==> src/rtl/grant_decoder_38_pkg.sv <==
// Shared types and sizing helpers for the grant decoder.
package grant_decoder_38_pkg;

    typedef enum logic [1:0] {
        ST_IDLE  = 2'd0,
        ST_GRANT = 2'd1,
        ST_GAP   = 2'd2
    } state_t;

    // Width of a field holding 0..n-1; never narrower than one bit.
    function automatic int code_w(input int n);
        return (n > 1) ? $clog2(n) : 1;
    endfunction

    // Width of a counter holding 0..n; never narrower than one bit.
    function automatic int cnt_w(input int n);
        return (n > 0) ? $clog2(n + 1) : 1;
    endfunction

endpackage

==> src/rtl/grant_decoder_38_onehot_decode.sv <==
// Combinational index -> one-hot decode with an in-range flag.
module onehot_decode #(
    parameter int N_OUT  = 8,
    parameter int CODE_W = 3
) (
    input  logic [CODE_W-1:0] code,
    output logic [N_OUT-1:0]  onehot,
    output logic              in_range
);

    assign in_range = (32'(code) < N_OUT);

    for (genvar i = 0; i < N_OUT; i++) begin : g_bit
        assign onehot[i] = (32'(code) == i);
    end

endmodule

==> src/rtl/grant_decoder_38.sv <==
// Accepts an encoded requester index and holds a registered one-hot grant
// until ack or timeout, then idles for GAP cycles before the next code.
module grant_decoder_38
    import grant_decoder_38_pkg::*;
#(
    parameter  int N_OUT   = 8,
    parameter  int TIMEOUT = 16,
    parameter  int GAP     = 1,
    localparam int CODE_W  = code_w(N_OUT)
) (
    input  logic              clk,
    input  logic              rst_n,
    input  logic              in_valid,
    input  logic [CODE_W-1:0] in_code,
    output logic              in_ready,
    output logic [N_OUT-1:0]  grant,
    output logic              grant_valid,
    input  logic              grant_ack,
    output logic              timeout_pulse,
    output logic              code_err
);

    localparam int HOLD_W = cnt_w(TIMEOUT);
    localparam int GAP_W  = cnt_w(GAP);
    localparam logic [HOLD_W-1:0] HOLD_LAST = HOLD_W'(TIMEOUT - 1);
    localparam logic [GAP_W-1:0]  GAP_LAST  = GAP_W'((GAP > 0) ? GAP - 1 : 0);

    state_t             state;
    logic [HOLD_W-1:0]  hold_cnt;
    logic [GAP_W-1:0]   gap_cnt;
    logic [N_OUT-1:0]   dec_onehot;
    logic               dec_in_range;

    onehot_decode #(
        .N_OUT  (N_OUT),
        .CODE_W (CODE_W)
    ) u_dec (
        .code     (in_code),
        .onehot   (dec_onehot),
        .in_range (dec_in_range)
    );

    // Gated with rst_n so ready drops the instant reset asserts.
    assign in_ready = (state == ST_IDLE) && rst_n;

    always_ff @(posedge clk or negedge rst_n) begin
        if (!rst_n) begin
            state         <= ST_IDLE;
            grant         <= '0;
            grant_valid   <= 1'b0;
            timeout_pulse <= 1'b0;
            code_err      <= 1'b0;
            hold_cnt      <= '0;
            gap_cnt       <= '0;
        end else begin
            timeout_pulse <= 1'b0;
            code_err      <= 1'b0;
            case (state)
                ST_IDLE: begin
                    if (in_valid) begin
                        if (dec_in_range) begin
                            grant       <= dec_onehot;
                            grant_valid <= 1'b1;
                            hold_cnt    <= '0;
                            state       <= ST_GRANT;
                        end else begin
                            code_err <= 1'b1;
                        end
                    end
                end
                ST_GRANT: begin
                    // Ack takes priority over an expiring hold counter.
                    if (grant_ack || hold_cnt == HOLD_LAST) begin
                        timeout_pulse <= !grant_ack;
                        grant         <= '0;
                        grant_valid   <= 1'b0;
                        hold_cnt      <= '0;
                        gap_cnt       <= '0;
                        state         <= (GAP > 0) ? ST_GAP : ST_IDLE;
                    end else begin
                        hold_cnt <= hold_cnt + 1'b1;
                    end
                end
                ST_GAP: begin
                    if (gap_cnt == GAP_LAST) begin
                        gap_cnt <= '0;
                        state   <= ST_IDLE;
                    end else begin
                        gap_cnt <= gap_cnt + 1'b1;
                    end
                end
                default: state <= ST_IDLE;
            endcase
        end
    end

endmodule
==> config.mk <==
export PLATFORM = ihp-sg13g2
export DESIGN_NAME = grant_decoder_38
export DESIGN_NICKNAME = d
export VERILOG_FILES = /design/src/rtl/grant_decoder_38_pkg.sv /design/src/rtl/grant_decoder_38_onehot_decode.sv /design/src/rtl/grant_decoder_38.sv
export SDC_FILE = /design/constraint.sdc
export NUM_CORES = 1
export LEC_CHECK = 0
export BUFFER_PORTS_ARGS = -buffer_cell sg13g2_buf_2
export CORE_MARGIN = 24
export CORE_UTILIZATION = 35
export CTS_CLUSTER_DIAMETER = 30
export DETAILED_ROUTE_END_ITERATION = 10
export PLACE_DENSITY = 0.58
export RECOVER_POWER = 50
export SLEW_MARGIN = 20
export SYNTH_ARGS = -nofsm -noshare
export SYNTH_HDL_FRONTEND = slang
export SYNTH_HIERARCHICAL = 1
export SYNTH_SLANG_ARGS = --single-unit
==> constraint.sdc <==
create_clock -name clk -period 1.54 [get_ports clk]
set_input_delay 0.231 -clock clk [delete_from_list [all_inputs] [get_ports clk]]
set_output_delay 0.231 -clock clk [all_outputs]
set_load 0.03 [all_outputs]
==> results of run 1 <==
## worst max-delay path by stage
stage,from,end
3_3_place_gp,hold_cnt[1],grant[5]
6_report,hold_cnt[0],grant[4]
2_1_floorplan,hold_cnt[1],grant[0]
3_5_place_dp,hold_cnt[1],grant[3]
5_1_grt,hold_cnt[1],grant[6]
4_1_cts,hold_cnt[0],grant[4]
## cell usage in the layout, fill, tap and decap left out, types with 4 or more instances in the layout
cell / synthesis / layout
sg13g2_dfrbpq_1: 18 / 18
sg13g2_inv_1: 11 / 13
sg13g2_buf_2: 0 / 18
sg13g2_buf_1: 3 / 9
sg13g2_nor3_1: 5 / 5
sg13g2_o21ai_1: 13 / 13
sg13g2_nor2_1: 4 / 4
sg13g2_nand2_1: 13 / 13
sg13g2_a21oi_1: 4 / 4
## metrics by stage
stage / total power [uW] / cells / hold WS, ns / setup slack (ns) / cell area, sq um
floorplan: 867.5 / 92 / 0.2539 / 0.6592 / 1517
global placement: 934.0 / 111 / 0.2684 / 0.5825 / 1687
detailed placement: 936.7 / 111 / 0.2656 / 0.5194 / 1687
CTS: 1106 / 118 / 0.1970 / 0.5164 / 1744
global route: 1150 / 118 / 0.1773 / 0.4337 / 1735
finish: 1091 / 118 / 0.2064 / 0.5209 / 1735
## final cells by class
cell class	count	area, sq um	share of cell area
flip-flops and latches	18	881.8	0.5084
inverters	11	59.88	0.03452
tie cells	1	7.258	0.004184
clock inverters	2	10.89	0.006276
clock buffers	5	45.36	0.02615
repair buffers	22	183.3	0.1056
multi-input cells	59	546.1	0.3149
## cell families (layout without fill, tap and decap cells)
| group | after synthesis | count (layout) | synth area share |
|---|---|---|---|
| simple gates | 39 | 39 | 0.2321 |
| compound gates | 20 | 20 | 0.1280 |
| flops | 18 | 18 | 0.5813 |
| buf+inv | 14 | 40 | 0.05383 |
| other cells | 1 | 1 | 0.004785 |
## cell usage after synthesis (all sizes together)
cell type,n,area share
and3,4,0.033
nand3b,1,0.0084
nor2b,5,0.035
nand4,1,0.0072
o21ai,13,0.078
nand2,13,0.062
nor2,5,0.026
a21oi,5,0.033
a21o,2,0.017
and2,3,0.018
buf,3,0.014
dfrbpq,18,0.58
nand2b,1,0.0060
tiehi,1,0.0048
nor3,5,0.030
inv,11,0.039
or2,1,0.0060
## sequential cells by signal (all words and copies together) (netlist names)
| name | flops |
|---|---|
| timeout_pulse | 1 |
| code_err | 1 |
| state | 2 |
| grant_valid | 1 |
| hold_cnt | 5 |
| grant | 8 |
## report_power, final
part           internal (uW)  total (uW)  switching, uW
logic                   61.8         178            116
clock network           68.4         171            102
registers                715         742           26.7
## critical path: stages, from the launching register on
cell,delay [ns]
sg13g2_dfrbpq_1,0.23
sg13g2_and3_2,0.17
sg13g2_nand3b_1,0.19
sg13g2_a21oi_2,0.22
sg13g2_o21ai_1,0.09
## metal layers
metal / up-vias / part of all wire / wire length (microns)
Metal5: - / 0 / 0
Metal4: 0 / 0.0065 / 17
Metal3: 2 / 0.51 / 1339
Metal2: 284 / 0.48 / 1264
Metal1: 361 / - / -
==> results.rst, run 1 <==
.. list-table::
   :header-rows: 1

   * - Metric
     - Value
   * - Vertical extent of the die
     - approximately 110 microns
   * - Clock tree sinks
     - 18
   * - Max-fanout violation count
     - 0
   * - Power density over cell area
     - 629.0 nW/um^2
   * - Hold endpoint
     - timeout_pulse
   * - Later-pin clock latency in the skew report
     - ~0.19 ns
   * - Global-route track usage on Metal3
     - 0.05835
   * - FMAX
     - 981.3 MHz
   * - Startpoint of the lowest-slack hold path
     - grant_ack
   * - Share of the yosys chip area belonging to registers
     - 0.5813
   * - Clock slew at the register clock pins of the worst setup and hold paths
     - 0.05 ns
   * - Global placement routability congestion
     - 0.4571
   * - Detailed-route wire length
     - 2621 microns
   * - Synthesized net count
     - 99
   * - Crit share post-route
     - 0.6617
   * - Grt Metal4 use
     - 0
   * - Inserted Diodes
     - 0
   * - DIE WIDTH
     - 113.8 microns
   * - Endpoints failing setup
     - 0
   * - Gate count after technology mapping
     - 92
   * - Element type at the critical path start
     - flop
   * - Starting DRC count in detailed routing
     - 28
   * - Clk root buf
     - sg13g2_buf_2
   * - Maximum number of pins on one net before global-route repair
     - 9
   * - Worst reg2reg endpoint
     - grant[4]
   * - TritonCTS clock tree
     - done
   * - Launch instance of the worst register-to-register path
     - hold_cnt[0]
   * - Synth Cell Area
     - 1517 sq um
   * - Row cnt
     - 16
   * - DRC errors left
     - 0
   * - Tap cell count
     - 0
   * - Wire length of the first global-routing pass
     - slightly above 4000 microns
   * - Post-Synthesis Mean Instance Area
     - 16.49 sq um
   * - Clock period minus final worst setup slack
     - 1.019 ns
   * - Measured slew at the worst slew-check pin
     - 0.2035 ns
   * - Congestion Overflow GR
     - 0
   * - Post-CTS resize count
     - 0
   * - Post-layout nets
     - 125
   * - Setup repair after global routing missed its margin
     - no
   * - Vias
     - 647
   * - Global-route usage over all layers
     - 0.03185
   * - Fraction of layout instances using a drive strength above 1
     - 0.1949
   * - Netlist cell types
     - 21
   * - Global-route Metal2 utilization
     - 0.07015
   * - Worst setup slack for register-to-register paths
     - roughly 0.52 ns
   * - Number of buffers inserted for hold repair after clock tree synthesis
     - 0
   * - Flop and latch count out of synthesis
     - 18
   * - Number of filler cells placed in the layout
     - 255
   * - WP data required
     - 1.61 ns
   * - FF-to-FF path depth
     - 4
   * - Global route hottest layer
     - Metal2
   * - # Post-CTS Setup Buffers
     - 0
   * - Synth warn
     - 4
   * - Core area
     - a little under 4000 sq um
   * - Setup TNS
     - 0 ns
   * - Starting Density
     - 0.3814
   * - Crit. End Element
     - flop
   * - Routed len/inst
     - 22.21 microns
   * - Area growth from synthesis to layout
     - 14.35%
   * - Data arrival time of the worst path
     - 1.09 ns
   * - Total of max-cap violations
     - 0
   * - Average via count per standard cell
     - 5.483
   * - Port Buffer Count
     - 18
   * - Max H-tree Level
     - 2
   * - Max Slew Vio Count
     - 0
   * - Number of cells on the worst hold path
     - 2
   * - Worst Skew
     - 0.009081 ns
   * - Total I/O pin count
     - 19
   * - Classification of the worst setup path
     - flop to flop
   * - Number of endpoints with negative hold slack in the final report
     - 0
   * - Post-route antenna net violation count
     - 0
   * - CP Max Fanout
     - 8
   * - TritonCTS Buffers
     - 5
   * - Max VDD drop
     - 3121 uV
   * - Initial antenna violation count
     - 0
   * - Maximum buffer depth of the clock tree
     - 2
   * - Leakage power summed over all cells
     - 0.1451 uW
   * - Status
     - completed
   * - Half-perimeter wire length after detailed placement
     - approximately 2100 microns
   * - Slew headroom
     - 0.9188
   * - Vias in the first global route
     - 668
   * - Worst hold-check path type
     - input port to flop
   * - Fin util
     - 0.4361
   * - Die area
     - 12960 sq um
   * - First-pass DRT Iterations
     - 3
(Power assumes the default switching activity.)
==> run 2, diff against run 1 <==
--- a/config.mk
+++ b/config.mk
@@ -5,12 +5,13 @@
 export SDC_FILE = /design/constraint.sdc
 export NUM_CORES = 1
 export LEC_CHECK = 0
+export ABC_AREA = 1
 export BUFFER_PORTS_ARGS = -buffer_cell sg13g2_buf_2
 export CORE_MARGIN = 24
 export CORE_UTILIZATION = 35
 export CTS_CLUSTER_DIAMETER = 30
 export DETAILED_ROUTE_END_ITERATION = 10
-export PLACE_DENSITY = 0.58
+export PLACE_DENSITY = 0.57
 export RECOVER_POWER = 50
 export SLEW_MARGIN = 20
 export SYNTH_ARGS = -nofsm -noshare
==> constraint.sdc (replaced) <==
create_clock -name clk -period 1 [get_ports clk]
set_input_delay 0.15 -clock clk [delete_from_list [all_inputs] [get_ports clk]]
set_output_delay 0.15 -clock clk [all_outputs]
set_load 0.03 [all_outputs]
==> results.rst, run 2 <==
.. list-table::
   :header-rows: 1

   * - Metric
     - Value
   * - Number of filler cells placed in the layout
     - 296 (+16%)
   * - Most used DFF post-synth
     - sg13g2_dfrbpq_1
   * - Max VDD drop
     - 5225 uV (+67%)
   * - Power density over cell area
     - 959.1 nW/um^2 (+52%)
   * - Global placement routability congestion
     - 0.5050 (+10%)
   * - Vias in the first global route
     - 727 (+8.8%)
   * - Cell taking the most area after synthesis
     - sg13g2_dfrbpq_1
   * - Share of total power in the clock network
     - 0.145 (-0.011)
   * - Core area
     - 4349 sq um (+9.4%)
   * - Fin Hold WS
     - 0.1615 ns (-0.04491 ns)
   * - Number of endpoints with negative hold slack in the final report
     - 0 (unchanged)
   * - Average via count per standard cell
     - 4.971 (-9.3%)
   * - Maximum buffer depth of the clock tree
     - 2 (unchanged)
   * - Routed len/inst
     - 19.83 microns (-11%)
   * - Crit share post-route
     - 0.9126 (+0.2509)
   * - Largest registers
     - grant x8, hold_cnt x5, state x2
   * - Vias
     - 691 (+6.8%)
   * - Gate count after technology mapping
     - 105 (+14%)
   * - Most frequently used cell type in the post-synthesis netlist
     - sg13g2_nand2_1
   * - Non-filler instance count after layout
     - 139 (+18%)
   * - Detailed-routed wire length on Metal3
     - 1152 microns (-14%)
   * - Clock tree sinks
     - 18 (unchanged)
   * - Portion of total power attributed to sequential cells
     - 0.650 (-0.030)
   * - Area share of the largest cell type after synthesis
     - 0.5436 (-0.03772)
   * - Cells taking the most area after synthesis
     - sg13g2_dfrbpq_1 (54%), sg13g2_nand2_1 (13%), sg13g2_nand2_2 (4.7%), sg13g2_nor2_1 (4.5%), sg13g2_nor3_2 (3.0%)
   * - First-pass DRT Iterations
     - 4 (+1)
   * - Starting DRC count in detailed routing
     - 37 (+32%)
   * - Port Buffer Count
     - 18 (unchanged)
   * - Flop and latch count out of synthesis
     - 18 (unchanged)
   * - Initial antenna violation count
     - 0 (unchanged)
   * - Worst reg2reg endpoint
     - grant[4]
   * - Register bank with the most flops
     - grant
   * - Wire length on Metal4
     - 1 microns (-94%)
   * - Status
     - completed
   * - Switching pwr
     - 444.8 uW (+81%)
   * - FMAX
     - 1096 MHz (+12%)
   * - Starting Density
     - 0.3730 (-0.008420)
   * - Data arrival time of the worst path
     - 1.00 ns (-0.09 ns)
   * - Number of buffers inserted for hold repair after clock tree synthesis
     - 0 (unchanged)
   * - Share of total power in combinational logic
     - 0.205 (+0.042)
   * - Launch instance of the worst register-to-register path
     - hold_cnt[0]
   * - Endpoints failing setup
     - 0 (unchanged)
   * - Tap cell count
     - 0 (unchanged)
   * - Total of max-cap violations
     - 0 (unchanged)
   * - Global-route usage over all layers
     - 0.03070 (-0.001147)
   * - Synth Cell Area
     - 1622 sq um (+6.9%)
   * - Top cells by count, synth
     - sg13g2_nand2_1 (28), sg13g2_dfrbpq_1 (18), sg13g2_nor2_1 (10)
   * - Maximum number of pins on one net before global-route repair
     - 9 (unchanged)
   * - Hold endpoint
     - timeout_pulse
   * - Fraction of layout instances using a drive strength above 1
     - 0.2806 (+0.08566)
   * - Total routed wire length on the Metal2 layer
     - 1604 microns (+27%)
   * - Later-pin clock latency in the skew report
     - 0.20 ns (about the same)
   * - Die area
     - 13470 sq um (+4.0%)
   * - Total I/O pin count
     - 19 (unchanged)
   * - Clock period minus final worst setup slack
     - 0.9126 ns (-0.1065 ns)
   * - Max H-tree Level
     - 2 (unchanged)
   * - FF-to-FF path depth
     - 8 (+4)
   * - Clock slew at the register clock pins of the worst setup and hold paths
     - 0.06 ns (about the same)
   * - DRC errors left
     - 0 (unchanged)
   * - Max Slew Vio Count
     - 0 (unchanged)
   * - Inserted Diodes
     - 0 (unchanged)
   * - Crit. End Element
     - flop
   * - CP Max Fanout
     - 7 (-1)
   * - Area growth from synthesis to layout
     - 17.23%
   * - Setup repair after global routing missed its margin
     - no
   * - Post-Synthesis Mean Instance Area
     - 15.45 sq um (-6.3%)
   * - Worst Skew
     - 0.007747 ns (-0.001334 ns)
   * - Share of the yosys chip area belonging to registers
     - 0.5436 (-0.03772)
   * - Setup TNS
     - 0 ns (unchanged)
   * - Fin util
     - 0.4372 (+0.001082)
   * - Vertical extent of the die
     - 116.1 microns (+2.0%)
   * - Multi-input logic area
     - 638.7 sq um (+17%)
   * - Slew headroom
     - 0.9076 (-0.01118)
   * - TritonCTS Buffers
     - 5 (unchanged)
   * - Classification of the worst setup path
     - flop to flop
   * - Synth warn
     - 4 (unchanged)
   * - Commonest non-fill, non-tap cell in the layout
     - sg13g2_nand2_1
   * - Congestion Overflow GR
     - 0 (unchanged)
   * - Wire length of the first global-routing pass
     - 4507 microns (+10%)
   * - Row cnt
     - 17 (+1)
   * - Leakage power summed over all cells
     - 0.1557 uW (+7.3%)
   * - Register area
     - 883.6 sq um (+0.21%)
   * - Leading cell types in the layout, fill and taps excluded
     - sg13g2_nand2_1 (28), sg13g2_buf_2 (19), sg13g2_dfrbpq_1 (17), sg13g2_buf_1 (14)
   * - Post-route antenna net violation count
     - 0 (unchanged)
   * - Post-layout nets
     - 146 (+17%)
   * - Element type at the critical path start
     - flop
   * - Worst hold-check path type
     - input port to flop
   * - DIE WIDTH
     - 116.1 microns (+2.0%)
   * - Measured slew at the worst slew-check pin
     - 0.2316 ns (+0.02803 ns)
   * - Number of cells on the worst hold path
     - 3 (+1)
   * - Clk root buf
     - sg13g2_buf_2
   * - Half-perimeter wire length after detailed placement
     - 2213 microns (+5.9%)
   * - Internal Dissipation
     - 1379 uW (+63%)
   * - Max-fanout violation count
     - 0 (unchanged)
   * - TritonCTS clock tree
     - done
   * - Max FFs per register
     - 8 (unchanged)
   * - Switching share of total power
     - 0.2439 (+0.01916)
   * - Startpoint of the lowest-slack hold path
     - grant_ack
   * - Detailed-route wire length
     - 2757 microns (+5.2%)
   * - WP data required
     - 1.09 ns (-0.52 ns)
   * - Synthesized net count
     - 112 (+13%)
   * - Netlist cell types
     - 20 (-4.8%)
   * - # placed instances
     - 128 (+15%)
   * - Worst setup slack for register-to-register paths
     - 0.09 ns (-0.43 ns)
run 2: changes by cell type after synthesis, sizes merged, moves of 2 or more:
cell,change
a21o,-2
and2,-3
and3,-4
buf,-2
inv,+2
nand2,+22
nand3,+5
nor2,+6
nor2b,+2
o21ai,-12
run 2: how the worst max path moves through the flow:
stage | startpoint | endpoint | slack, ns | depth (start not counted)
2_1_floorplan | state[0] | grant[0] | 0.18 | 8
3_3_place_gp | state[0] | hold_cnt[3] | 0.08 | 8
3_5_place_dp | hold_cnt[0] | grant[5] | 0.06 | 7
4_1_cts | hold_cnt[0] | grant[5] | 0.05 | 7
5_1_grt | hold_cnt[0] | grant[5] | 0.006 | 7
6_report | hold_cnt[0] | grant[4] | 0.09 | 8
run 2: final cells by class:
type                       count  area share
multi-input combinational     72      0.3359
clock inverter                 2    0.005725
timing repair buffer          28      0.1202
tie                            1    0.003817
inverter                      13     0.04580
clock buffer                   5     0.02385
sequential                    18      0.4647
run 2: critical path: stages, from the launching register on:
cell             delay [ns]
sg13g2_dfrbpq_1        0.22
sg13g2_nand2_1         0.08
sg13g2_nor2_1          0.11
sg13g2_nand2_2         0.09
sg13g2_nand2_2         0.05
sg13g2_nand2_2         0.09
sg13g2_buf_1           0.11
sg13g2_nand2_1         0.04
sg13g2_nand2_1         0.04
run 2: what timing repair did:
action | in CTS | in global routing
hold endpoints to repair | 0 | 0
setup endpoints to repair | 0 | 10
gates resized for setup | 0 | 3
setup buffers | 0 | 4
run 2: through the flow:
stage / total power [uW] / cell area, sq um / setup slack, ns
3_5_place_dp: 1567 / 1822 / 0.06071
5_1_grt: 1913 / 1901 / 0.006232
2_1_floorplan: 1423 / 1622 / 0.1813
3_3_place_gp: 1564 / 1822 / 0.08275
4_1_cts: 1822 / 1878 / 0.04994
6_report: 1824 / 1901 / 0.08738
run 2: logic make-up (layout without fill, tap and decap cells):
kind of cell           Yosys count  after routing  synth area share
other                            1              1          0.004474
flip-flops                      18             18            0.5436
AO/OA/AOI/OAI                    6              6           0.03356
buffers and inverters           14             48           0.05817
XOR/XNOR                         1              1          0.008949
AND/OR/NAND/NOR                 65             65            0.3512
run 2: routing by layer:
layer	track usage	vias up	share of wire
Metal1	-	403	-
Metal2	0.08068	286	0.58
Metal3	0.04628	2	0.42
Metal4	0	0	0.00036
Metal5	0	-	0
run 2: power by group through the flow:
stage / registers (uW) / clock network [uW] / logic, uW
after detailed placement: 1200 / 0 / 364
after global placement: 1200 / 0 / 363
after CTS: 1180 / 270 / 368
after global routing: 1190 / 303 / 419
final: 1180 / 265 / 374
after floorplan: 1250 / 0 / 171
==> run 3, diff against run 2 <==
--- a/config.mk
+++ b/config.mk
@@ -7,11 +7,10 @@
 export LEC_CHECK = 0
 export ABC_AREA = 1
 export BUFFER_PORTS_ARGS = -buffer_cell sg13g2_buf_2
-export CORE_MARGIN = 24
-export CORE_UTILIZATION = 35
+export CORE_AREA = 24 24 87 90
 export CTS_CLUSTER_DIAMETER = 30
 export DETAILED_ROUTE_END_ITERATION = 10
-export PLACE_DENSITY = 0.57
+export DIE_AREA = 0 0 111 114
 export RECOVER_POWER = 50
 export SLEW_MARGIN = 20
 export SYNTH_ARGS = -nofsm -noshare
==> results.rst, run 3 (synthesis results as in run 2) <==
.. list-table::
   :header-rows: 1

   * - Metric
     - Value
   * - Share of total power in combinational logic
     - 0.209 (+0.004)
   * - Leading cell types in the layout, fill and taps excluded
     - sg13g2_nand2_1 (28), sg13g2_buf_2 (17), sg13g2_dfrbpq_1 (17), sg13g2_buf_1 (16), sg13g2_inv_1 (10)
   * - Max H-tree Level
     - 2 (unchanged)
   * - Clock slew at the register clock pins of the worst setup and hold paths
     - 0.06 ns (about the same)
   * - Die area
     - 12650 sq um (-6.1%)
   * - Vertical extent of the die
     - 114 microns (-1.8%)
   * - Worst Skew
     - 0.007101 ns (-0.0006460 ns)
   * - First-pass DRT Iterations
     - 4 (unchanged)
   * - Core area
     - 3803 sq um (-13%)
   * - Setup TNS
     - 0 ns (unchanged)
   * - Wire length of the first global-routing pass
     - 4298 microns (-4.6%)
   * - Max VDD drop
     - 5867 uV (+12%)
   * - Maximum number of pins on one net before global-route repair
     - 8 (-1)
   * - Number of buffer and inverter stages on the critical path
     - 1 (unchanged)
   * - Area growth from synthesis to layout
     - 18.12%
   * - Post-route antenna net violation count
     - 0 (unchanged)
   * - Half-perimeter wire length after detailed placement
     - 2169 microns (-2.0%)
   * - Later-pin clock latency in the skew report
     - 0.19 ns (about the same)
   * - Status
     - completed
   * - Classification of the worst setup path
     - flop to flop
   * - Starting DRC count in detailed routing
     - 46 (+24%)
   * - Register bank with the most flops
     - grant
   * - Detailed-route wire length
     - 2677 microns (-2.9%)
   * - Row cnt
     - 16 (-1)
   * - Measured slew at the worst slew-check pin
     - 0.2076 ns (-0.02399 ns)
   * - Clock tree sinks
     - 18 (unchanged)
   * - Portion of total power attributed to sequential cells
     - 0.647 (-0.003)
   * - Crit share post-route
     - 0.8942 (-0.01843)
   * - FMAX
     - 1118 MHz (+2.1%)
   * - Vias
     - 701 (+1.4%)
   * - Clock period minus final worst setup slack
     - 0.8942 ns (-0.01843 ns)
   * - Internal Dissipation
     - 1381 uW (+0.17%)
   * - Total I/O pin count
     - 19 (unchanged)
   * - Global placement routability congestion
     - 0.4991 (-1.2%)
   * - DRC errors left
     - 0 (unchanged)
   * - Max FFs per register
     - 8 (unchanged)
   * - Switching share of total power
     - 0.2415 (-0.002354)
   * - Crit. End Element
     - flop
   * - Kind of cell adding the most delay to the critical path
     - simple AND/OR/NAND/NOR gates
   * - Element type at the critical path start
     - flop
   * - Slowest cell on the critical path
     - sg13g2_dfrbpq_1
   * - Cell breakdown of the critical path
     - nand2_1 -> nor2_2 -> nand2_2 -> nand2_2 -> nand2_2 -> buf_4 -> nand2_1 -> nand2_1
   * - Total of max-cap violations
     - 0 (unchanged)
   * - Leakage power summed over all cells
     - 0.1227 uW (-21%)
   * - Average via count per standard cell
     - 5.007 (+0.72%)
   * - Commonest non-fill, non-tap cell in the layout
     - sg13g2_nand2_1
   * - Setup repair after global routing missed its margin
     - no
   * - TritonCTS clock tree
     - done
   * - Non-filler instance count after layout
     - 140 (+0.72%)
   * - Max Slew Vio Count
     - 0 (unchanged)
   * - Inserted Diodes
     - 0 (unchanged)
   * - DIE WIDTH
     - 111 microns (-4.4%)
   * - Slew headroom
     - 0.9172 (+0.009569)
   * - Global-route usage over all layers
     - 0.03205 (+0.001345)
   * - Crit path largest cell delay
     - 0.21 ns (about the same)
   * - Worst hold-check path type
     - input port to flop
   * - Port Buffer Count
     - 18 (unchanged)
   * - Data arrival time of the worst path
     - 0.97 ns (-0.03 ns)
   * - Max-fanout violation count
     - 0 (unchanged)
   * - Maximum buffer depth of the clock tree
     - 2 (unchanged)
   * - WP data required
     - 1.08 ns (about the same)
   * - Congestion Overflow GR
     - 0 (unchanged)
   * - Starting Density
     - 0.4265 (+0.05356)
   * - Number of endpoints with negative hold slack in the final report
     - 0 (unchanged)
   * - Initial antenna violation count
     - 0 (unchanged)
   * - Fraction of layout instances using a drive strength above 1
     - 0.2786 (-0.002004)
   * - Switching pwr
     - 439.9 uW (-1.1%)
   * - Share of total power in the clock network
     - 0.144 (about the same)
   * - # placed instances
     - 130 (+1.6%)
   * - Vias in the first global route
     - 706 (-2.9%)
   * - TritonCTS Buffers
     - 5 (unchanged)
   * - CP Max Fanout
     - 6 (-1)
   * - Routed len/inst
     - 19.12 microns (-3.6%)
   * - Tap cell count
     - 0 (unchanged)
   * - Largest registers
     - grant x8, hold_cnt x5, state x2
   * - Post-layout nets
     - 147 (+0.68%)
   * - Power density over cell area
     - 950.4 nW/um^2 (-0.90%)
   * - Clk root buf
     - sg13g2_buf_2
   * - Endpoints failing setup
     - 0 (unchanged)
-- run 3: cell types whose count changed in the layout (fill, tap and decap cells not counted), sizes merged --
cell / before / now
buf: 33 / 34
-- run 3: per-stage QoR --
| step | hold WS (ns) | util | worst slack (ns) | cell area (sq um) | total power, uW |
|---|---|---|---|---|---|
| 6_report | 0.1756 | 0.5038 | 0.1058 | 1916 | 1821 |
| 3_5_place_dp | 0.2784 | 0.4847 | 0.08223 | 1843 | 1578 |
| 2_1_floorplan | 0.2470 | - | 0.1813 | 1622 | 1423 |
| 3_3_place_gp | 0.2760 | 0.4847 | 0.08985 | 1843 | 1577 |
| 5_1_grt | 0.1707 | 0.5038 | 0.01450 | 1916 | 1911 |
| 4_1_cts | 0.1700 | 0.4995 | 0.06152 | 1900 | 1833 |
-- run 3: tightest hold or removal path: stages --
cell,delay (ns)
sg13g2_buf_2,0.05
sg13g2_nand2b_2,0.09
sg13g2_nor2_1,0.04
-- run 3: repair_timing --
action                                  4_1_cts  5_1_grt
hold buffers                                  0        0
setup buffers                                 0        3
endpoints found under the setup margin        0        7
resized for setup                             0        2
hold endpoints to repair                      0        0
-- run 3: final cells by class --
type,count,area (sq um)
sequential,18,883.6
fill,239,1887
multi-input combinational,72,642.3
clock buffer,5,45.36
inverter,13,87.09
clock inverter,2,10.89
timing repair buffer,29,239.5
tie,1,7.258
-- run 3: power by group through the flow --
stage,clock [uW],combinational [uW],sequential (uW)
6_report,262,380,1180
5_1_grt,297,426,1190
4_1_cts,269,386,1180
3_5_place_dp,0,385,1190
3_3_place_gp,0,382,1190
2_1_floorplan,0,171,1250
-- run 3: worst paths after layout --
kind                             start             to  slack [ns]  cells past startpoint
max                        hold_cnt[1]       grant[1]        0.11                      8
max in group asynchronous        rst_n  timeout_pulse        0.47                      2
min                          grant_ack  timeout_pulse        0.18                      3
min in group asynchronous        rst_n       grant[7]        0.25                      1
max reg2reg                hold_cnt[1]       grant[1]        0.11                      8
min reg2reg                   grant[2]       grant[2]        0.29                      2
-- run 3: routing by layer --
| metal | global-route usage | vias up | routed length, microns |
|---|---|---|---|
| Metal5 | 0 | - | 0 |
| Metal2 | 0.08716 | 290 | 1602 |
| Metal1 | - | 405 | - |
| Metal4 | 0 | 0 | 16 |
| Metal3 | 0.04660 | 6 | 1057 |
